**config.mk**
```make
export PLATFORM = asap7
export DESIGN_NAME = ddr3_cmd_decoder
export DESIGN_NICKNAME = d
export VERILOG_FILES = /design/src/rtl/ddr3_cmd_decoder.sv
export SDC_FILE = /design/constraint.sdc
export NUM_CORES = 1
export LEC_CHECK = 0
export ABC_AREA = 1
export BUFFER_PORTS_ARGS = -buffer_cell BUFx2_ASAP7_75t_R
export CORE_ASPECT_RATIO = 1.25
export CORE_MARGIN = 1.5
export CORE_UTILIZATION = 55
export CORNER = BC
export CTS_CLUSTER_DIAMETER = 8
export CTS_CLUSTER_SIZE = 40
export DETAILED_ROUTE_END_ITERATION = 10
export PLACE_DENSITY = 0.78
export SLEW_MARGIN = 20
export SYNTH_ARGS = -nofsm -noshare
export SYNTH_HDL_FRONTEND = slang
export SYNTH_SLANG_ARGS = --single-unit
```
**constraint.sdc**
```tcl
# times in ps, capacitances in fF
create_clock -name clk_i -period 350 [get_ports clk_i]
set_clock_uncertainty 5 [all_clocks]
set_input_delay 70 -clock clk_i [delete_from_list [all_inputs] [get_ports clk_i]]
set_output_delay 70 -clock clk_i [all_outputs]
set_load 1 [all_outputs]
```
**src/rtl/ddr3_cmd_decoder.sv**
```systemverilog
// ddr3_cmd_decoder: DDR3 command-bus receiver with init tracking, mode registers, bank state and protocol/timing checks
// Ports:
//   clk_i, rst_ni                       clock and asynchronous active-low reset
//   rst_neg_i, cke_i                    DRAM reset (active-low) and clock enable from the controller
//   cs_i, ras_i, cas_i, we_i            active-low command strobes
//   ba_i, a_i, odt_i                    bank, address, on-die termination
//   cmd_valid_o/cmd_code_o              registered decode (pulse on non-NOP)
//   cmd_bank_o/cmd_addr_o/odt_q_o       registered ba/a/odt
//   init_done_o, bank_open_o, mr0..3_o  init status, per-bank open flags, mode registers {ba,a}
//   err_valid_o/err_code_o/err_count_o  violation pulse, code and saturating count
module ddr3_cmd_decoder #(
  parameter int T_RCD = 5,
  parameter int T_RP  = 5,
  parameter int T_MRD = 4,
  parameter int CNT_W = 4
) (
  input  logic        clk_i,
  input  logic        rst_ni,
  input  logic        rst_neg_i,
  input  logic        cke_i,
  input  logic        cs_i,
  input  logic        ras_i,
  input  logic        cas_i,
  input  logic        we_i,
  input  logic [2:0]  ba_i,
  input  logic [15:0] a_i,
  input  logic        odt_i,
  output logic        cmd_valid_o,
  output logic [2:0]  cmd_code_o,
  output logic [2:0]  cmd_bank_o,
  output logic [15:0] cmd_addr_o,
  output logic        odt_q_o,
  output logic        init_done_o,
  output logic [7:0]  bank_open_o,
  output logic [18:0] mr0_o,
  output logic [18:0] mr1_o,
  output logic [18:0] mr2_o,
  output logic [18:0] mr3_o,
  output logic        err_valid_o,
  output logic [2:0]  err_code_o,
  output logic [7:0]  err_count_o
);
  typedef enum logic [2:0] {RESET_WAIT, CKE_WAIT, MRS_SEQ, ZQ_WAIT, READY} state_e;
  localparam logic [2:0] C_NOP = 3'd0, C_MRS = 3'd1, C_REF = 3'd2, C_PRE = 3'd3;
  localparam logic [2:0] C_ACT = 3'd4, C_WR = 3'd5, C_RD = 3'd6, C_ZQ = 3'd7;
  localparam logic [2:0] E_NONE = 3'd0, E_NRDY = 3'd1, E_ORD = 3'd2, E_OPEN = 3'd3;
  localparam logic [2:0] E_CLOSED = 3'd4, E_RCD = 3'd5, E_RP = 3'd6, E_MRD = 3'd7;
  localparam logic [CNT_W-1:0] RCD = CNT_W'(T_RCD), RP = CNT_W'(T_RP), MRD = CNT_W'(T_MRD);
  localparam logic [CNT_W-1:0] ONE = CNT_W'(1);
  state_e state_q, state_d;
  logic [1:0] seq_q, seq_d;
  logic [7:0] open_q, open_d;
  logic [3:0][18:0] mr_q, mr_d;
  logic [7:0][CNT_W-1:0] act_cnt_q, act_cnt_d, pre_cnt_q, pre_cnt_d;
  logic [CNT_W-1:0] mrd_cnt_q, mrd_cnt_d;
  logic [2:0] code, err, exp_ba, cmd_code_q, cmd_bank_q, err_code_q;
  logic [15:0] cmd_addr_q;
  logic [7:0] err_count_q;
  logic tmrd, cmd_valid_q, odt_q, err_valid_q;

  function automatic logic [CNT_W-1:0] inc(input logic [CNT_W-1:0] c);
    return &c ? c : c + ONE;
  endfunction

  // {ras,cas,we} = 111 is NOP and the remaining patterns map to codes in ascending order
  assign code = (cs_i || !cke_i) ? C_NOP : {ras_i, cas_i, we_i} + 3'd1;
  assign exp_ba = seq_q == 2'd0 ? 3'd2 : seq_q == 2'd1 ? 3'd3 : seq_q == 2'd2 ? 3'd1 : 3'd0;
  // elapsed counters read k at the edge k cycles after their event
  assign tmrd = code != C_NOP && mrd_cnt_q < MRD;

  always_comb begin
    state_d = state_q;
    seq_d = seq_q;
    open_d = open_q;
    mr_d = mr_q;
    mrd_cnt_d = inc(mrd_cnt_q);
    for (int i = 0; i < 8; i++) begin
      act_cnt_d[i] = inc(act_cnt_q[i]);
      pre_cnt_d[i] = inc(pre_cnt_q[i]);
    end
    err = E_NONE;
    if (!rst_neg_i) begin
      state_d = RESET_WAIT;
      seq_d = '0;
      open_d = '0;
      mr_d = '0;
    end else if (state_q != READY) begin
      if (state_q == RESET_WAIT) state_d = CKE_WAIT;
      if (state_q == CKE_WAIT && cke_i) state_d = MRS_SEQ;
      if (code == C_MRS && state_q == MRS_SEQ && ba_i == exp_ba) begin
        err = tmrd ? E_MRD : E_NONE;
        mr_d[ba_i[1:0]] = {ba_i, a_i};
        mrd_cnt_d = ONE;
        seq_d = seq_q + 2'd1;
        if (&seq_q) state_d = ZQ_WAIT;
      end else if (code == C_ZQ && state_q == ZQ_WAIT) begin
        err = tmrd ? E_MRD : E_NONE;
        state_d = READY;
      end else if (code == C_MRS) err = E_ORD;
      else if (code != C_NOP) err = E_NRDY;
    end else begin
      case (code)
        C_MRS: if (!ba_i[2]) begin
          err = |open_q ? E_OPEN : tmrd ? E_MRD : E_NONE;
          if (!(|open_q)) begin
            mr_d[ba_i[1:0]] = {ba_i, a_i};
            mrd_cnt_d = ONE;
          end
        end
        C_REF: err = |open_q ? E_OPEN : tmrd ? E_MRD : E_NONE;
        C_PRE: begin
          err = tmrd ? E_MRD : E_NONE;
          for (int i = 0; i < 8; i++)
            if (a_i[10] || ba_i == 3'(i)) begin
              open_d[i] = 1'b0;
              pre_cnt_d[i] = ONE;
            end
        end
        C_ACT: begin
          err = open_q[ba_i] ? E_OPEN : tmrd ? E_MRD : pre_cnt_q[ba_i] < RP ? E_RP : E_NONE;
          if (!open_q[ba_i]) begin
            open_d[ba_i] = 1'b1;
            act_cnt_d[ba_i] = ONE;
          end
        end
        C_WR, C_RD: err = !open_q[ba_i] ? E_CLOSED : tmrd ? E_MRD : act_cnt_q[ba_i] < RCD ? E_RCD : E_NONE;
        C_ZQ: err = tmrd ? E_MRD : E_NONE;
        default: ;
      endcase
    end
  end

  always_ff @(posedge clk_i or negedge rst_ni)
    if (!rst_ni) begin
      state_q <= RESET_WAIT;
      seq_q <= '0;
      open_q <= '0;
      mr_q <= '0;
      act_cnt_q <= '1;
      pre_cnt_q <= '1;
      mrd_cnt_q <= '1;
      cmd_valid_q <= 1'b0;
      cmd_code_q <= '0;
      cmd_bank_q <= '0;
      cmd_addr_q <= '0;
      odt_q <= 1'b0;
      err_valid_q <= 1'b0;
      err_code_q <= '0;
      err_count_q <= '0;
    end else begin
      state_q <= state_d;
      seq_q <= seq_d;
      open_q <= open_d;
      mr_q <= mr_d;
      act_cnt_q <= act_cnt_d;
      pre_cnt_q <= pre_cnt_d;
      mrd_cnt_q <= mrd_cnt_d;
      cmd_valid_q <= code != C_NOP;
      cmd_code_q <= code;
      cmd_bank_q <= ba_i;
      cmd_addr_q <= a_i;
      odt_q <= odt_i;
      err_valid_q <= err != E_NONE;
      err_code_q <= err;
      err_count_q <= (err != E_NONE && !(&err_count_q)) ? err_count_q + 8'd1 : err_count_q;
    end

  assign cmd_valid_o = cmd_valid_q;
  assign cmd_code_o = cmd_code_q;
  assign cmd_bank_o = cmd_bank_q;
  assign cmd_addr_o = cmd_addr_q;
  assign odt_q_o = odt_q;
  assign init_done_o = state_q == READY;
  assign bank_open_o = open_q;
  assign {mr3_o, mr2_o, mr1_o, mr0_o} = mr_q;
  assign err_valid_o = err_valid_q;
  assign err_code_o = err_code_q;
  assign err_count_o = err_count_q;
endmodule

```
**asap7_excerpts/config.mk**
```make
# Some lines of asap7/config.mk
# A value set with ?= is a default, which the design's own settings replace.
export DONT_USE_CELLS          = *x1p*_ASAP7* *xp*_ASAP7*
export DONT_USE_CELLS          += SDF* ICG*
export IO_PLACER_H             ?= M4
export IO_PLACER_V             ?= M5
export PLACE_DENSITY ?= 0.60
export MIN_ROUTING_LAYER       ?= M2
export MIN_CLK_ROUTING_LAYER   ?= M4
export MAX_ROUTING_LAYER       ?= M7
```
**asap7_excerpts/tech.lef**
```lef
# Some lines of asap7/lef/asap7_tech_1x_201209.lef
LAYER M1
  TYPE ROUTING ;
  DIRECTION VERTICAL ;
  PITCH 0.036 ;
  WIDTH 0.018 ;
END M1
LAYER M2
  TYPE ROUTING ;
  DIRECTION HORIZONTAL ;
  WIDTH 0.018 ;
  PITCH 0.045 0.036 ;
END M2
LAYER M3
  TYPE ROUTING ;
  DIRECTION VERTICAL ;
  PITCH 0.036 ;
  WIDTH 0.018 ;
END M3
LAYER M4
  TYPE ROUTING ;
  DIRECTION HORIZONTAL ;
  PITCH 0.048 ;
  WIDTH 0.024 ;
END M4
LAYER M5
  TYPE ROUTING ;
  DIRECTION VERTICAL ;
  PITCH 0.048 ;
  WIDTH 0.024 ;
END M5
LAYER M6
  TYPE ROUTING ;
  DIRECTION HORIZONTAL ;
  PITCH 0.064 ;
  WIDTH 0.032 ;
END M6
LAYER M7
  TYPE ROUTING ;
  DIRECTION VERTICAL ;
  PITCH 0.064 ;
  WIDTH 0.032 ;
  TYPE ROUTING ;
  DIRECTION VERTICAL ;
END M7
# Some lines of asap7/lef/asap7sc7p5t_28_R_1x_220121a.lef
SITE asap7sc7p5t
  CLASS CORE ;
  SIZE 0.054 BY 0.270 ;
END asap7sc7p5t
```
**asap7_excerpts/setRC.tcl**
```tcl
# Some lines of asap7/setRC.tcl
# kohm/um and fF/um, for estimates until the routed wires are extracted.
set_layer_rc -layer M2 -resistance 4.62311E-02 -capacitance 1.84542E-01
set_layer_rc -layer M3 -resistance 3.63251E-02 -capacitance 1.53955E-01
set_layer_rc -layer M4 -resistance 2.03083E-02 -capacitance 1.89434E-01
set_layer_rc -layer M5 -resistance 1.93005E-02 -capacitance 1.71593E-01
set_layer_rc -layer M6 -resistance 1.18619E-02 -capacitance 1.76146E-01
set_layer_rc -layer M7 -resistance 1.25311E-02 -capacitance 1.47030E-01
set_wire_rc -signal -resistance 3.23151E-02 -capacitance 1.73323E-01
set_wire_rc -clock -resistance 5.13971E-02 -capacitance 1.44549E-01
```
**asap7_excerpts/cells.lib**
```liberty
/* An excerpt, not the whole library; the values are those that the flow read. Cells: for some kinds
   of gate, the type with the most total area after synthesis of the first run. It also covers part
   of the worst setup path after layout of the first run. Some of that path's arcs have their delay
   table, with only the index points near the path's slews and loads. Where several tables fit an
   arc's edges, the slowest sets its delay; tables that set no delay on this path are left out.
   Units and nominal conditions, the same in each file, are given once. Everything else is left out.
   */
/* asap7/lib/NLDM/asap7sc7p5t_AO_RVT_FF_nldm_211120.lib.gz */
library (asap7sc7p5t_AO_RVT_FF_nldm_211120) {
  delay_model : table_lookup;
  capacitive_load_unit (1,ff);
  leakage_power_unit : "1pW";
  time_unit : "1ps";
  voltage_unit : "1V";
  input_threshold_pct_fall : 50;
  input_threshold_pct_rise : 50;
  nom_temperature : 0;
  nom_voltage : 0.77;
  output_threshold_pct_fall : 50;
  output_threshold_pct_rise : 50;
  slew_lower_threshold_pct_fall : 10;
  slew_lower_threshold_pct_rise : 10;
  slew_upper_threshold_pct_fall : 90;
  slew_upper_threshold_pct_rise : 90;
  operating_conditions (PVT_0P77V_0C) {
    process : 1;
    temperature : 0;
    voltage : 0.77;
  }
  lu_table_template (delay_template_7x7_x1) {
    variable_1 : input_net_transition;
    variable_2 : total_output_net_capacitance;
  }
  cell (AO21x1_ASAP7_75t_R) {
    area : 0.08748;
    leakage_power () {
      value : 82.0151;
    }
    pin (Y) {
      direction : output;
      function : "(A1 * A2) + (B)";
      timing () {
        related_pin : "B";
        timing_sense : positive_unate;
        timing_type : combinational;
        when : "(!A1 * A2)";
        cell_rise (delay_template_7x7_x1) {
          index_1 ("10, 20, 40");
          index_2 ("5.76, 11.52");
          values ( \
            "25.4949, 40.6422", \
            "27.7224, 42.8609", \
            "30.5959, 45.7958" \
          );
        }
      }
    }
    pin (A1) {
      direction : input;
      capacitance : 0.620008;
      rise_capacitance : 0.620008;
      fall_capacitance : 0.611597;
    }
    pin (A2) {
      direction : input;
      capacitance : 0.634173;
      rise_capacitance : 0.634173;
      fall_capacitance : 0.634001;
    }
    pin (B) {
      direction : input;
      capacitance : 0.634463;
      rise_capacitance : 0.626818;
      fall_capacitance : 0.634463;
    }
  }
}
/* asap7/lib/NLDM/asap7sc7p5t_INVBUF_RVT_FF_nldm_220122.lib.gz */
library (asap7sc7p5t_INVBUF_RVT_FF_nldm_211120) {
  lu_table_template (delay_template_7x7_x1) {
    variable_1 : input_net_transition;
    variable_2 : total_output_net_capacitance;
  }
  cell (INVx1_ASAP7_75t_R) {
    area : 0.04374;
    leakage_power () {
      value : 32.6162;
    }
    pin (Y) {
      direction : output;
      function : "!A";
      timing () {
        related_pin : "A";
        timing_sense : negative_unate;
        timing_type : combinational;
        cell_rise (delay_template_7x7_x1) {
          index_1 ("10, 20, 40");
          index_2 ("2.88, 5.76, 11.52");
          values ( \
            "12.5882, 20.1878, 35.2695", \
            "16.0743, 23.6779, 38.7117", \
            "21.4407, 30.6086, 45.8807" \
          );
        }
      }
    }
    pin (A) {
      direction : input;
      capacitance : 0.683716;
      rise_capacitance : 0.683678;
      fall_capacitance : 0.683716;
    }
  }
}
/* asap7/lib/NLDM/asap7sc7p5t_OA_RVT_FF_nldm_211120.lib.gz */
library (asap7sc7p5t_OA_RVT_FF_nldm_211120) {
  lu_table_template (delay_template_7x7_x1) {
    variable_1 : input_net_transition;
    variable_2 : total_output_net_capacitance;
  }
  cell (OAI21x1_ASAP7_75t_R) {
    area : 0.11664;
    pin (Y) {
      direction : output;
      function : "(!A1 * !A2) + (!B)";
      timing () {
        related_pin : "B";
        timing_sense : negative_unate;
        timing_type : combinational;
        when : "(!A1 * A2)";
        cell_fall (delay_template_7x7_x1) {
          index_1 ("10, 20");
          index_2 ("0.72, 1.44");
          values ( \
            "7.78411, 9.36725", \
            "9.66994, 11.7389" \
          );
        }
      }
    }
    pin (A1) {
      direction : input;
      capacitance : 1.23921;
      rise_capacitance : 1.23921;
      fall_capacitance : 1.22492;
    }
    pin (A2) {
      direction : input;
      capacitance : 1.07892;
      rise_capacitance : 1.07761;
      fall_capacitance : 1.07892;
    }
    pin (B) {
      direction : input;
      capacitance : 1.37889;
      rise_capacitance : 1.37827;
      fall_capacitance : 1.37889;
    }
  }
}
/* asap7/lib/NLDM/asap7sc7p5t_SIMPLE_RVT_FF_nldm_211120.lib.gz */
library (asap7sc7p5t_SIMPLE_RVT_FF_nldm_250407) {
  lu_table_template (delay_template_7x7) {
    variable_1 : input_net_transition;
    variable_2 : total_output_net_capacitance;
  }
  cell (AND3x1_ASAP7_75t_R) {
    area : 0.08748;
    pin (Y) {
      direction : output;
      function : "(A * B * C)";
      timing () {
        related_pin : "A";
        timing_sense : positive_unate;
        timing_type : combinational;
        cell_rise (delay_template_7x7) {
          index_1 ("20, 40, 80, 160");
          index_2 ("11.52, 23.04, 46.08");
          values ( \
            "50.1874, 80.3965, 140.697", \
            "53.9673, 84.1819, 144.492", \
            "58.9087, 89.3045, 149.595", \
            "65.7889, 96.2693, 156.899" \
          );
        }
      }
    }
    pin (A) {
      direction : input;
      capacitance : 0.653322;
      rise_capacitance : 0.652422;
      fall_capacitance : 0.653322;
    }
    pin (B) {
      direction : input;
      capacitance : 0.612447;
      rise_capacitance : 0.612447;
      fall_capacitance : 0.601276;
    }
    pin (C) {
      direction : input;
      capacitance : 0.645417;
      rise_capacitance : 0.645417;
      fall_capacitance : 0.633478;
    }
  }
  cell (NAND2x1_ASAP7_75t_R) {
    area : 0.08748;
    cell_leakage_power : 73.0228;
    leakage_power () {
      value : 73.0228;
    }
    pin (Y) {
      direction : output;
      function : "(!A) + (!B)";
      timing () {
        related_pin : "B";
        timing_sense : negative_unate;
        timing_type : combinational;
        cell_fall (delay_template_7x7) {
          index_1 ("20, 40, 80");
          index_2 ("0.72, 1.44, 2.88");
          values ( \
            "7.52647, 9.95867, 13.8238", \
            "9.01385, 12.2779, 17.3905", \
            "10.4924, 14.7092, 21.5665" \
          );
        }
      }
    }
    pin (A) {
      direction : input;
      capacitance : 1.07898;
      rise_capacitance : 1.07898;
      fall_capacitance : 1.04531;
    }
    pin (B) {
      direction : input;
      capacitance : 1.08055;
      rise_capacitance : 1.07894;
      fall_capacitance : 1.08055;
    }
  }
  cell (NOR2x1_ASAP7_75t_R) {
    area : 0.08748;
    cell_leakage_power : 45.8729;
    leakage_power () {
      value : 45.8729;
    }
    pin (Y) {
      direction : output;
      function : "(!A * !B)";
      timing () {
        related_pin : "B";
        timing_sense : negative_unate;
        timing_type : combinational;
        cell_rise (delay_template_7x7) {
          index_1 ("10, 20");
          index_2 ("0.72, 1.44, 2.88");
          values ( \
            "7.35075, 9.4301, 13.2457", \
            "9.11875, 11.9025, 16.3684" \
          );
        }
      }
    }
    pin (A) {
      direction : input;
      capacitance : 1.08944;
      rise_capacitance : 1.05275;
      fall_capacitance : 1.08944;
    }
    pin (B) {
      direction : input;
      capacitance : 1.10419;
      rise_capacitance : 1.10419;
      fall_capacitance : 1.10223;
    }
  }
}
/* asap7/lib/NLDM/asap7sc7p5t_SEQ_RVT_FF_nldm_220123.lib */
library (asap7sc7p5t_SEQ_RVT_FF_nldm_220123) {
  lu_table_template (delay_template_7x7) {
    variable_1 : input_net_transition;
    variable_2 : total_output_net_capacitance;
  }
  cell (DFFASRHQNx1_ASAP7_75t_R) {
    area : 0.37908;
    leakage_power () {
      value : 190.671;
    }
    pin (QN) {
      direction : output;
      function : "IQN";
      timing () {
        related_pin : "CLK";
        timing_sense : non_unate;
        timing_type : rising_edge;
        cell_fall (delay_template_7x7) {
          index_1 ("5, 10, 20");
          index_2 ("2.88, 5.76");
          values ( \
            "46.7566, 56.3899", \
            "48.2945, 57.9249", \
            "51.0991, 60.73" \
          );
        }
      }
    }
    pin (CLK) {
      direction : input;
      capacitance : 0.503152;
      rise_capacitance : 0.503152;
      fall_capacitance : 0.502958;
    }
    pin (D) {
      direction : input;
      capacitance : 0.623429;
      rise_capacitance : 0.623429;
      fall_capacitance : 0.620511;
    }
    pin (RESETN) {
      direction : input;
      capacitance : 0.802909;
      rise_capacitance : 0.802909;
      fall_capacitance : 0.800303;
    }
    pin (SETN) {
      direction : input;
      capacitance : 1.16446;
      rise_capacitance : 1.16211;
      fall_capacitance : 1.16446;
    }
    ff (IQN,IQNN) {
      clear : "!SETN";
      clocked_on : "CLK";
      next_state : "!D";
      preset : "!RESETN";
    }
  }
}
```
-- Word-level counts from Yosys, hierarchy flattened
Cells that the tools add are included.
- $add $sub $neg: 20
- order comparisons: 7
- eq/ne operators: 39
- multiplexer cells: 99
- bitwise logic cells: 4
- reductions and logical operators: 56
- operators by type and width (kind ; count):
    $mux W76 ; 6
    $mux W32 ; 7
    $mux W4 ; 34
    $reduce_and A4 Y1 ; 26
    $bwmux W76 ; 1
    $add A4 B1 Y4 const B ; 17
    $mux W3 ; 21
    $demux W19 S2 ; 1
    $ne A3 B3 Y1 const B ; 11
    $eq A3 B3 Y1 const B ; 9
    $and A24 B24 Y24 ; 1
    $bmux W4 S3 ; 2
    $mux W8 ; 3
    $not A24 Y24 ; 1
    $mux W19 ; 1
    $eq A3 B2 Y1 const B ; 6
    $or A8 B8 Y8 ; 2
    $pmux W8 S2 ; 1
    $pmux W3 S5 ; 1
    $demux W4 S3 ; 1
    $lt A4 B3 Y1 const B ; 3
    $mux W1 ; 12
    $mux W2 ; 6
    $eq A3 B1 Y1 const B ; 3
    26 further kinds ; 49
- register bits: 193
- word-level logic and storage cells: 264

-- Depth between registers and ports, before layout
Gate-level depths: netlist of the first run.
- word-level depth: 13
- depth in mapped cells: 15
- mapped depth without buffers: 15

-- Worst setup path before layout of the first run
OpenSTA, ideal clock, no wires.
- path kind: input port to flip-flop
- start: input ba_i[2]
- end: register mr_q, in the netlist mr2_o[10]
- library setup time: 14.8 ps
- data arrival time: 277.9 ps
- data required time: 330.2 ps
- setup slack: 52.4 ps
- stages on the path: 15
- cell sequence: BUFx3 > INVx3 > NAND2x1 > NOR2x1 > OAI21x1 > NOR2x1 > NAND2x1 > NOR2x2 > AO21x1 > BUFx3 > AO21x1 > BUFx4f > BUFx6f > NOR2x1 > AO21x1
- cells in the longest elaborated chain, start to end: 4
- elaborated cells between the ends (all ways): 5
- those cells by class: 3 x eq/ne; 2 x reduce/logical
- RTL lines (item ; RTL line ; source):
    start: declaration ; 25 ; input logic [2:0] ba_i,
    $eq A3 B2 Y1 ; 90 ; if (code == C_MRS && state_q == MRS_SEQ && ba_i == exp_ba) begin
    $logic_and A1 B1 Y1 ; 90 ;
    $ne A3 B2 Y1 (no line) ; n/a ;
    $reduce_and A4 Y1 (no line) (*) ; n/a ;
    end signal: assignment ; 154 ; mr_q <= mr_d;
    end: declaration ; 53 ; logic [3:0][18:0] mr_q, mr_d;
Every way passes the cells marked *; elsewhere a longest branch is shown, timed or not.
A chain may end at the register's enable or synchronous reset.

-- Worst setup path in the final report of the first run
- start: register state_q[1]
- end: register mr_q, in the netlist mr3_o[8]
- cells in the longest elaborated chain, start to end: 5
- elaborated cells between the ends (all ways): 11
- those cells by class: 6 x eq/ne; 2 x mux; 3 x reduce/logical
- RTL lines (item ; RTL line ; source):
    start: declaration ; 50 ; state_e state_q, state_d;
    start signal: assignment ; 151 ; state_q <= state_d;
    $eq A3 B2 Y1 ; 90 ;
    $logic_and A1 B1 Y1 (2 in a row) ; 90 ;
    $ne A3 B2 Y1 (no line) ; n/a ;
    $reduce_and A4 Y1 (no line) ; n/a ;
Parallel ways exist; a longest one is shown, timed or not.

-- Use of the excerpt's cells after synthesis of the first run
- cells by type (cell ; count ; area (um2)):
    DFFASRHQNx1 ; 188 ; 71.267
    NOR2x1 ; 129 ; 11.285
    INVx1 ; 199 ; 8.704
    AO21x1 ; 77 ; 6.736
    NAND2x1 ; 76 ; 6.648
    AND3x1 ; 51 ; 4.461
    OAI21x1 ; 34 ; 3.966
    types not in the excerpt (27) ; 253 ; 27.906
    all cells ; 1007 ; 140.974

-- Cell delays on the worst setup path of the routed design of the first run
With extracted wires. A load is pins plus wire; the timer also models wire resistance, so a delay can differ from the table's value at that load.
- path kind: flip-flop to flip-flop
- launch clock arrival: 64.4 ps
- arc by arc (cell ; timing arc ; edges ; input wire delay (ps) ; slew at the input (ps) ; fanout ; load capacitance (fF) ; arc delay (ps) ; output arrival (ps)):
    DFFASRHQNx1 ; CLK -> QN ; rise -> fall ; 0.0 ; 15.1 ; 4 ; 2.96 ; 49.8 ; 114.3
    INVx1 ; A -> Y ; fall -> rise ; 0.3 ; 27.7 ; 4 ; 3.09 ; 18.7 ; 133.2
    NAND2x1 ; B -> Y ; rise -> fall ; 0.2 ; 24.6 ; 1 ; 1.20 ; 9.6 ; 143.0
    NOR2x1 ; A -> Y ; fall -> rise ; 0.1 ; 12.4 ; 1 ; 1.73 ; 11.2 ; 154.3
    OAI21x1 ; B -> Y ; rise -> fall ; 0.3 ; 14.8 ; 1 ; 1.15 ; 9.8 ; 164.4
    NOR2x1 ; B -> Y ; fall -> rise ; 0.0 ; 12.7 ; 2 ; 2.75 ; 13.7 ; 178.1
    NAND2x1 ; B -> Y ; rise -> fall ; 0.1 ; 20.7 ; 1 ; 2.25 ; 12.2 ; 190.4
    NOR2x2 ; B -> Y ; fall -> rise ; 0.1 ; 16.2 ; 6 ; 5.40 ; 14.6 ; 205.1
    AO21x1 ; B -> Y ; rise -> rise ; 0.5 ; 21.3 ; 10 ; 7.13 ; 31.2 ; 236.8
    AND3x1 ; A -> Y ; rise -> rise ; 0.7 ; 46.8 ; 17 ; 12.84 ; 55.6 ; 293.0
    AO22x1 ; A2 -> Y ; rise -> rise ; 6.3 ; 87.1 ; 1 ; 0.95 ; 31.4 ; 330.8
- data arrival time: 330.9 ps
- data required time: 393.9 ps
- setup slack: 63.0 ps

==> results.md, run 1 <==
- Synthesized cell area: roughly 140 um2
- Core ar.: 250.2 um2
- Root Buffer: BUFx4
- Pre-antenna DRT Iters: 4
- Top Metal Used: M5
- Post-synthesis sequential area ratio: 0.5055
- Cell Pwr Density: roughly 12,000 nW/um2
- Setup TNS: 0 ps
- Initial core utilization: 0.5635
- M4 Wirelength: 324 um
- Ys Warns: 1
- Antenna diodes: 0
- GPL Wtd Cong: 0.5792
- TritonCTS Buffers: 17
- Status: complete, no violations
- Actual slew at the worst max-slew pin: around 170 ps
- PostCTS Resize Cnt: 0
- HPWL Detailed: about 2300 um
- R2R cell count: 10
- Switch Pwr: roughly 710 uW
- Unrepaired setup endpoints after global routing: no
- Critical Path Sink: mr3_o[8]$_DFFE_PN0P_
- CTS tree: done
- Commonest non-fill, non-tap cell in the layout: INVx1
- Clock Path Buffers: 2
- Total GRT Usage: 0.1022
- FF-to-FF setup slack: about 63 ps
- Max Fclk: 3.485 GHz
- Clock share of power: 0.336
- Layout area overhead: 19.72%
- Nets: around 1,400
- CP Launch Type: flip-flop
- Cell Int Power: 1.393 mW
- CP endpoint kind: flip-flop
- Combinational power share: 0.288
- M2 wire length: 1002 um
- Post-Syn Area per Cell: 0.1400 um2
- Peak supply drop: ~5.2 mV
- Detail Route Antenna Nets: 0
- H-tree levels: 4
- Synth cell types: 34
- Critical path peak fanout: 17
- Final Critical Period: roughly 290 ps
- Register bit count reported by yosys: roughly 190
- Final max-slew violation count: 0
- Reg power frac: 0.376
- Tcrit/Tclk final: 0.8199
- Reg-to-Reg End: mr3_o[8]$_DFFE_PN0P_
- WP data arrival: 331 ps
- Min-Delay Path Class: input pin to flip-flop
- Initial DRC count: approximately 240
- Max-cap violations: 0
- Count of input and output buffers: 144
- Highest-count cells in the layout ignoring fill and taps: INVx1 (199), DFFASRHQNx1 (188), TIEHIx1 (188), BUFx2 (150), NOR2x1 (129)
- CP Data Required Time: 394 ps
- Clock Latency Late Sink: 65 ps
- Slew HR: 0.4775
- Total grt overflow: 0
- Vias: slightly below 10,000
- Die width: about 17 um
- I/O pins: 149
- Switching part of the total: 0.3377
- Row count: 65
- Hold WS: 2.299 ps
- M3 WL post-DR: about 1600 um
- Residual DRC: 0
- Final setup viols: 0
- Hold Fails Final Rpt: 0
- First-pass GRT wire length: between 4000 and 5000 um
- Crit. Startpoint: state_q[1]$_DFFE_PN0P_
- Detailed Route WL: about 3000 um
- Clock Pin Slew Worst Setup and Hold Paths: ~17 ps
- Fill count: 1,323
- Origin of the critical flop-to-flop path: state_q[1]$_DFFE_PN0P_
- Wire per inst: 2.013 um
- Number of global-route vias before repair: ~9,300
- Synthesized instance count: between 1,000 and 1,500
- Clock Sinks: 188
- Via/cell ratio: between 6 and 7
- WS Path Type: flip-flop to flip-flop
- Die ar.: about 360 um2
- Pin count of the biggest net entering global routing: 64
- Leak: 85.63 nW
- Chip height: roughly 21 um
- Share of layout cells above drive strength 1: 0.2505
==> cell usage after synthesis <==
library cell | instances | share of area
AND2x2 | 43 | 0.027
NOR2x1 | 129 | 0.080
AO22x1 | 17 | 0.016
AO221x1 | 2 | 0.0021
AOI22x1 | 4 | 0.0041
OAI21x1 | 34 | 0.028
BUFx3 | 5 | 0.0031
OA211x2 | 23 | 0.019
NOR2x2 | 3 | 0.0031
XNOR2x2 | 1 | 0.0011
NAND2x2 | 5 | 0.0052
XOR2x1 | 1 | 0.0012
AOI211x1 | 1 | 0.0012
TIELOx1 | 1 | 0.00031
INVx3 | 2 | 0.0010
NAND2x1 | 76 | 0.047
NAND3x1 | 5 | 0.0057
AND3x1 | 51 | 0.032
INVx2 | 4 | 0.0017
AO32x1 | 1 | 0.00083
DFFASRHQNx1 | 188 | 0.51
BUFx6f | 10 | 0.010
AND5x1 | 1 | 0.00083
XOR2x2 | 8 | 0.0091
TIEHIx1 | 1 | 0.00031
OA21x2 | 49 | 0.035
BUFx2 | 18 | 0.0093
AOI21x1 | 16 | 0.013
OR3x1 | 15 | 0.0093
BUFx4f | 3 | 0.0025
AO21x1 | 77 | 0.048
OAI22x1 | 6 | 0.0062
NOR3x1 | 8 | 0.0091
INVx1 | 199 | 0.062
==> repair_timing <==
item                                    in CTS  in global routing
hold endpoints to repair                     3                  3
setup buffers                                0                  0
hold buffers                                 3                  3
endpoints found under the setup margin       0                  0
==> per-stage QoR <==
step | util | std cells | setup slack [ps] | cell area (um2) | total power, mW
floorplan | - | 1197 | 52.35 | 149.3 | 1.310
global route | 0.6746 | 1495 | 53.82 | 168.8 | 2.168
global placement | 0.6483 | 1457 | 18.76 | 162.2 | 1.396
finish | 0.6746 | 1495 | 63.04 | 168.8 | 2.104
CTS | 0.6737 | 1492 | 67.42 | 168.6 | 2.110
detailed placement | 0.6483 | 1457 | 11.76 | 162.2 | 1.406
==> registers in the layout, indices dropped and copies added, names as in the netlist, 2 cells and up <==
signal,cells
act_cnt_q,32
pre_cnt_q,32
mr1_o,18
mr2_o,18
mr3_o,18
mr0_o,17
cmd_addr_o,16
bank_open_o,8
err_count_o,8
mrd_cnt_q,4
cmd_bank_o,3
cmd_code_o,3
err_code_o,3
state_q,3
seq_q,2
==> metal layers <==
| layer | track usage | vias up |
|---|---|---|
| M7 | 0 | - |
| M6 | 0 | 0 |
| M5 | 0.02545 | 0 |
| M4 | 0.02535 | 102 |
| M3 | 0.2247 | 670 |
| M2 | 0.2207 | 5511 |
| M1 | - | 3654 |
==> power groups by stage <==
stage	sequential, mW	combinational, mW	clock [mW]
after floorplan	0.798	0.512	0
after global placement	0.803	0.593	0
after detailed placement	0.807	0.599	0
final	0.791	0.606	0.707
after CTS	0.792	0.603	0.714
after global routing	0.796	0.634	0.738
==> kinds of logic (layout without fill, tap and decap cells) <==
logic type,count (synthesis),in the layout,synth area share
flops,188,188,0.5055
compound gates,230,230,0.1740
buf+inv,241,409,0.08967
xor+xnor,10,10,0.01148
other cells,2,192,0.0006205
simple gates,336,336,0.2187
==> critical path, stage by stage, from the launching register on <==
cell and delay, ps:
DFFASRHQNx1 50, INVx1 19, NAND2x1 10, NOR2x1 11, OAI21x1 10, NOR2x1 14
NAND2x1 12, NOR2x2 15, AO21x1 31, AND3x1 56, AO22x1 31
==> worst min-delay path by stage <==
stage / end / slack [ps] / cells after the start / from
floorplan: mr1_o[18]$_DFFE_PN0P_ / 34 / 1 / mr1_o[18]$_DFFE_PN0P_
global placement: mr2_o[18]$_DFFE_PN0P_ / 36 / 1 / mr2_o[18]$_DFFE_PN0P_
detailed placement: mr1_o[18]$_DFFE_PN0P_ / 36 / 1 / mr1_o[18]$_DFFE_PN0P_
CTS: cmd_addr_o[2]$_DFF_PN0_ / 0.08 / 1 / a_i[2]
global route: cmd_addr_o[14]$_DFF_PN0_ / 0.0009 / 1 / a_i[14]
finish: cmd_addr_o[12]$_DFF_PN0_ / 2 / 1 / a_i[12]
==> final cells by class <==
cell class | count | area [um2] | area share
clock inverter | 8 | 1.414 | 0.008379
inverter | 205 | 9.083 | 0.05382
sequential | 188 | 71.27 | 0.4223
clock buffer | 24 | 4.724 | 0.02799
multi-input combinational | 576 | 56.98 | 0.3376
timing repair buffer | 172 | 13.12 | 0.07775
tap | 130 | 3.791 | 0.02246
tie | 192 | 8.398 | 0.04976
No activity file was read; power rests on OpenSTA's default activity.
==> run 2: changes to the inputs <==
==> constraint.sdc (replaced) <==
# times in ps, capacitances in fF
create_clock -name clk_i -period 290 [get_ports clk_i]
set_clock_uncertainty 5 [all_clocks]
set_input_delay 58 -clock clk_i [delete_from_list [all_inputs] [get_ports clk_i]]
set_output_delay 58 -clock clk_i [all_outputs]
set_load 1 [all_outputs]
==> run 2 against run 1 <==
Cell count up 3.0%. Non-clock buffer count rose by 45. Critical path type is now flip-flop to primary output. Critical path depth down 6. Core utilization rose by 1.4 points. Power is 18% higher. Count of clock-buffer cells in the layout shrank 3. Combinational power increased by 23%. Register-to-register slack got worse by 41 ps. Clock power increased by 10%. Die area unchanged.
==> results.md, run 2 (synthesized netlist as in run 1, its figures left out) <==
- Leak: 89.60 nW
- Tcrit/Tclk final: 0.9362
- Residual DRC: 0
- Initial DRC count: between 200 and 250
- Via/cell ratio: between 6 and 7
- Max-cap violations: 0
- Grt peak-use layer: M3
- HPWL Detailed: between 2000 and 2500 um
- Core ar.: around 250 um2
- CTS tree: done
- WP data arrival: ~210 ps
- Max incr delay on CP: roughly 55 ps
- CP Data Required Time: between 200 and 250 ps
- Layout area overhead: 22.26%
- Worst hold path depth: 2
- GPL Wtd Cong: about 0.57
- Chip height: approximately 21 um
- Wire per inst: between 1.5 and 2 um
- Peak supply drop: between 5 and 6 mV
- Final setup viols: 0
- Post-CTS Setup Bufs: 0
- Clock Path Buffers: 2
- Pin count of the biggest net entering global routing: 50
- PostCTS Resize Cnt: 0
- FF-to-FF setup slack: ~22 ps
- Min-Delay Path Class: input pin to flip-flop
- Status: complete, no violations
- CP endpoint kind: primary output
- Hold Crit Start: a_i[4]
- M3 Use GR: 0.2193
- TritonCTS Buffers: 17
- WS Path Type: flip-flop to primary output
- Clock Pin Slew Worst Setup and Hold Paths: between 15 and 20 ps
- Largest regs: act_cnt_q x32, pre_cnt_q x32
- Count of input and output buffers: 144
- H-tree levels: 4
- Critical path peak fanout: 10
- Worst setup margin: around 19 ps
- Row count: 65
- Max Fclk: between 3 and 4 GHz
- Share of layout cells above drive strength 1: 0.2745
- Nets: between 1,000 and 1,500
- Routing usage on M4: 0.02374
- Slowest CP cell: DFFASRHQNx1
- Initial core utilization: 0.5635
- Total GRT Usage: 0.09992
- Crit-path cells: INVx1, AND3x1, BUFx3, BUFx2
- Die width: roughly 17 um
- First-pass GRT wire length: between 4000 and 5000 um
- I/O pins: between 100 and 150
- Highest-count cells in the layout ignoring fill and taps: INVx1 (199), DFFASRHQNx1 (188), TIEHIx1 (188), BUFx2 (163), NOR2x1 (129)
- Root Buffer: BUFx4
- Total grt overflow: 0
- Origin of the critical flop-to-flop path: state_q[1]$_DFFE_PN0P_
- Reg-to-Reg End: mr2_o[13]$_DFFE_PN0P_
- M2 Usage GRT: 0.2175
- Pwr Total: approximately 2.5 mW
- Hold Fails Final Rpt: 0
- Number of global-route vias before repair: 9,252
- Hold_buf cts: 19
- CP Launch Type: flip-flop
- Detailed Route WL: just under 3000 um
- Cell Pwr Density: ~14,000 nW/um2
- Unrepaired setup endpoints after global routing: no
- Die ar.: about 360 um2
- Setup TNS: 0 ps
- Detail Route Antenna Nets: 0
- Final max-slew violation count: 0
- Setup WS pre-CTS: -3.316 ps
- Final Critical Period: approximately 270 ps
- Commonest non-fill, non-tap cell in the layout: INVx1
- Vias: approximately 10,000
- Clock Latency Late Sink: approximately 65 ps
- Antenna diodes: 0
- Clock Sinks: 188
- Slew HR: 0.4869
- Actual slew at the worst max-slew pin: approximately 160 ps
- R2R cell count: 12
- Pre-antenna DRT Iters: 4
- Hold Path End: cmd_addr_o[4]$_DFF_PN0_
==> run 2: cell types whose count changed in the layout (fill, tap and decap cells not counted), sizes merged <==
| cell | delta |
|---|---|
| BUF | +42 |
| CKINVDC | -2 |
| INV | +5 |
==> run 2: metal layers <==
layer | up-vias | routed length (um) | part of all wire
M1 | 3744 | - | -
M2 | 5510 | 983 | 0.33
M3 | 677 | 1565 | 0.53
M4 | 98 | 322 | 0.11
M5 | 0 | 100 | 0.034
M6 | 0 | 0 | 0
M7 | - | 0 | 0
==> run 2: how the worst max path moves through the flow <==
stage,startpoint,endpoint,cells after the start
after floorplan,ba_i[2],mr2_o[10]$_DFFE_PN0P_,15
after detailed placement,ba_i[0],err_count_o[4]$_DFFE_PN0P_,14
after global placement,ba_i[0],bank_open_o[7]$_DFFE_PN0P_,12
final,state_q[2]$_DFFE_PN0P_,init_done_o,4
after global routing,state_q[2]$_DFFE_PN0P_,init_done_o,4
after CTS,state_q[2]$_DFFE_PN0P_,init_done_o,4
==> run 2: area by class of cell <==
cell class / instances / area, um2
tie: 192 / 8.398
fill: 1350 / 77.84
sequential: 188 / 71.27
multi-input combinational: 576 / 56.98
clock buffer: 21 / 4.024
timing repair buffer: 217 / 17.63
tap: 130 / 3.791
clock inverter: 11 / 1.181
inverter: 205 / 9.083
==> run 2: power breakdown <==
group	switching, mW	internal, mW
Sequential	0.0879	0.866
Clock	0.373	0.408
Combinational	0.390	0.354
Total	0.851	1.63
==> run 2: per-stage QoR <==
stage / utilization / std cells / cell area [um2] / hold WS (ps)
floorplan: - / 1197 / 149.3 / 27.21
detailed placement: 0.6625 / 1489 / 165.8 / 35.58
global route: 0.6889 / 1540 / 172.4 / 0.3487
global placement: 0.6625 / 1489 / 165.8 / 35.39
finish: 0.6889 / 1540 / 172.4 / 2.801
CTS: 0.6889 / 1540 / 172.4 / 1.404
==> run 2: critical path, delay by kind of cell (launching register included) <==
family        cells  cell delay [ps]
simple gates      1               31
flops             1               55
buf+inv           3               58
==> run 3: changes to the inputs <==
--- a/config.mk
+++ b/config.mk
@@ -8,11 +8,9 @@
 export ABC_AREA = 1
 export BUFFER_PORTS_ARGS = -buffer_cell BUFx2_ASAP7_75t_R
 export CORE_ASPECT_RATIO = 1.25
-export CORE_MARGIN = 1.5
 export CORE_UTILIZATION = 55
 export CORNER = BC
 export CTS_CLUSTER_DIAMETER = 8
-export CTS_CLUSTER_SIZE = 40
 export DETAILED_ROUTE_END_ITERATION = 10
 export PLACE_DENSITY = 0.78
 export SLEW_MARGIN = 20
==> run 3 against run 2 <==
Power is 2.0% higher. Fmax is 0.75% lower. Setup slack worse by 2.0 ps.
==> results.md, run 3 (synthesized netlist as in run 1, its figures left out) <==
- Via/cell ratio: 6.464
- Multi-input logic area: 56.98 um2
- Pre-antenna DRT Iters: 4
- Share of layout cells above drive strength 1: 0.2775
- Worst hold path depth: 2
- Chip height: 19.90 um
- Pin count of the biggest net entering global routing: between 60 and 70
- Core ar.: around 250 um2
- Leak: roughly 90 nW
- M3 WL post-DR: ~1500 um
- Final setup viols: 0
- Fill count: 1,283
- Buf/Inv on CP: 3
- Post-CTS Setup Bufs: 0
- Layout area overhead: 22.94%
- Highest-count cells in the layout ignoring fill and taps: INVx1 (199), DFFASRHQNx1 (188), TIEHIx1 (188), BUFx2 (168), NOR2x1 (129)
- Antenna diodes: 0
- Peak supply drop: roughly 5.4 mV
- Hold Crit Start: a_i[5]
- Crit-path cells: INVx1, NAND2x1, NOR2x1, OAI21x1, NOR2x1, NAND2x1, NOR2x2, AO21x1, BUFx3, AND3x1, BUFx3, AO21x1
- Clock Sinks: 188
- Routing usage on M4: 0.02661
- Min-Delay Path Class: input pin to flip-flop
- R2R cell count: 12
- Max-cap violations: 0
- Initial core utilization: 0.5635
- HPWL Detailed: around 2300 um
- Vias: between 9,000 and 10,000
- Number of global-route vias before repair: between 9,000 and 10,000
- Count of input and output buffers: ~140
- Total GRT Usage: 0.1106
- Cell Pwr Density: between 10,000 and 15,000 nW/um2
- Critical path depth: 12
- CP Launch Type: flip-flop
- Slowest CP cell: DFFASRHQNx1
- Residual DRC: 0
- Hold Path End: cmd_addr_o[5]$_DFF_PN0_
- Nets: ~1,400
- H-tree levels: 4
- M2 wire length: between 900 and 1000 um
- M2 Usage GRT: 0.2428
- WS Path Type: flip-flop to flip-flop
- CP Data Required Time: 333 ps
- WP data arrival: approximately 320 ps
- TritonCTS Buffers: 17
- Wire per inst: between 1.5 and 2 um
- Origin of the critical flop-to-flop path: state_q[1]$_DFFE_PN0P_
- Commonest non-fill, non-tap cell in the layout: INVx1
- FF-to-FF setup slack: 16 ps
- Total grt overflow: 0
- Largest regs: act_cnt_q x32, pre_cnt_q x32
- PostCTS Resize Cnt: 0
- Hold Fails Final Rpt: 0
- GPL Wtd Cong: roughly 0.57
- Non-Filler Instances: 1,546
- First-pass GRT wire length: roughly 4600 um
- Detailed Route WL: 2907 um
- Detail Route Antenna Nets: 0
- Final max-slew violation count: 0
- CP top delay family: simple AND/OR/NAND/NOR gates
- Max incr delay on CP: a little under 50 ps
- M4 Wirelength: around 320 um
- Tcrit/Tclk final: 0.9433
- Status: complete, no violations
- Hold_buf cts: 19
- Max Fclk: ~3.7 GHz
- Die ar.: 324.7 um2
- CP endpoint kind: flip-flop
- Setup WS pre-CTS: -8.084 ps
- Unrepaired setup endpoints after global routing: no
- I/O pins: 149
- Row count: 65
- M3 Use GR: 0.2431
- Clock Latency Late Sink: ~67 ps
- CTS tree: done
- Critical path peak fanout: 11
- Clock Path Buffers: 2
- Slew HR: 0.6489
- Initial DRC count: approximately 210
- Final Critical Period: 273.5 ps
- Inst Count DP: around 1,500
- Area occupied by registers: about 71 um2
- Actual slew at the worst max-slew pin: 112.4 ps
- Grt peak-use layer: M3
- Reg-to-Reg End: mr1_o[7]$_DFFE_PN0P_
- Die width: ~16 um
- Clock Pin Slew Worst Setup and Hold Paths: around 15 ps
- Worst setup margin: 16.45 ps
- Root Buffer: BUFx4
-- run 3: changes by cell type in the layout (fill, tap and decap cells not counted), sizes merged --
| cell | before | now |
|---|---|---|
| BUF | 238 | 246 |
| CKINVDC | 1 | 2 |
| INV | 215 | 212 |
-- run 3: worst max-delay path by stage --
| stage | from | end | slack, ps |
|---|---|---|---|
| finish | state_q[1]$_DFFE_PN0P_ | mr1_o[7]$_DFFE_PN0P_ | 16 |
| global route | state_q[2]$_DFFE_PN0P_ | init_done_o | 7 |
| CTS | state_q[2]$_DFFE_PN0P_ | init_done_o | 15 |
| detailed placement | ba_i[0] | err_count_o[6]$_DFFE_PN0P_ | -8 |
| global placement | ba_i[0] | err_count_o[4]$_DFFE_PN0P_ | -4 |
| floorplan | ba_i[2] | mr2_o[10]$_DFFE_PN0P_ | 4 |
-- run 3: final cells by class --
type	count	share of cell area
Timing Repair Buffer	223	0.1040
Multi-Input combinational cell	576	0.3288
Inverter	205	0.05241
Tie cell	192	0.04846
Sequential cell	188	0.4112
Clock inverter	9	0.007403
Tap cell	130	0.02187
Clock buffer	23	0.02591
-- run 3: report_power, final --
part | internal (mW) | switching, mW
sequential | 0.866 | 0.0887
combinational | 0.355 | 0.390
clock | 0.453 | 0.377
-- run 3: routing by layer --
metal,vias up,share of wire
M6,0,0
M1,3756,-
M3,677,0.53
M5,0,0.028
M2,5471,0.33
M7,-,0
M4,90,0.11
-- run 3: per-stage QoR --
stage                     TNS (ps)  power, mW    util  hold WS (ps)  instance area, um2
after global placement      -29.94      1.694  0.6626         35.31               165.8
after global routing             0      2.604  0.6927       0.03543               173.3
after CTS                        0      2.534  0.6913         1.518               172.9
after floorplan                  0      1.581       -         27.21               149.3
final                            0      2.529  0.6927         3.406               173.3
after detailed placement    -108.3      1.705  0.6626         35.97               165.8
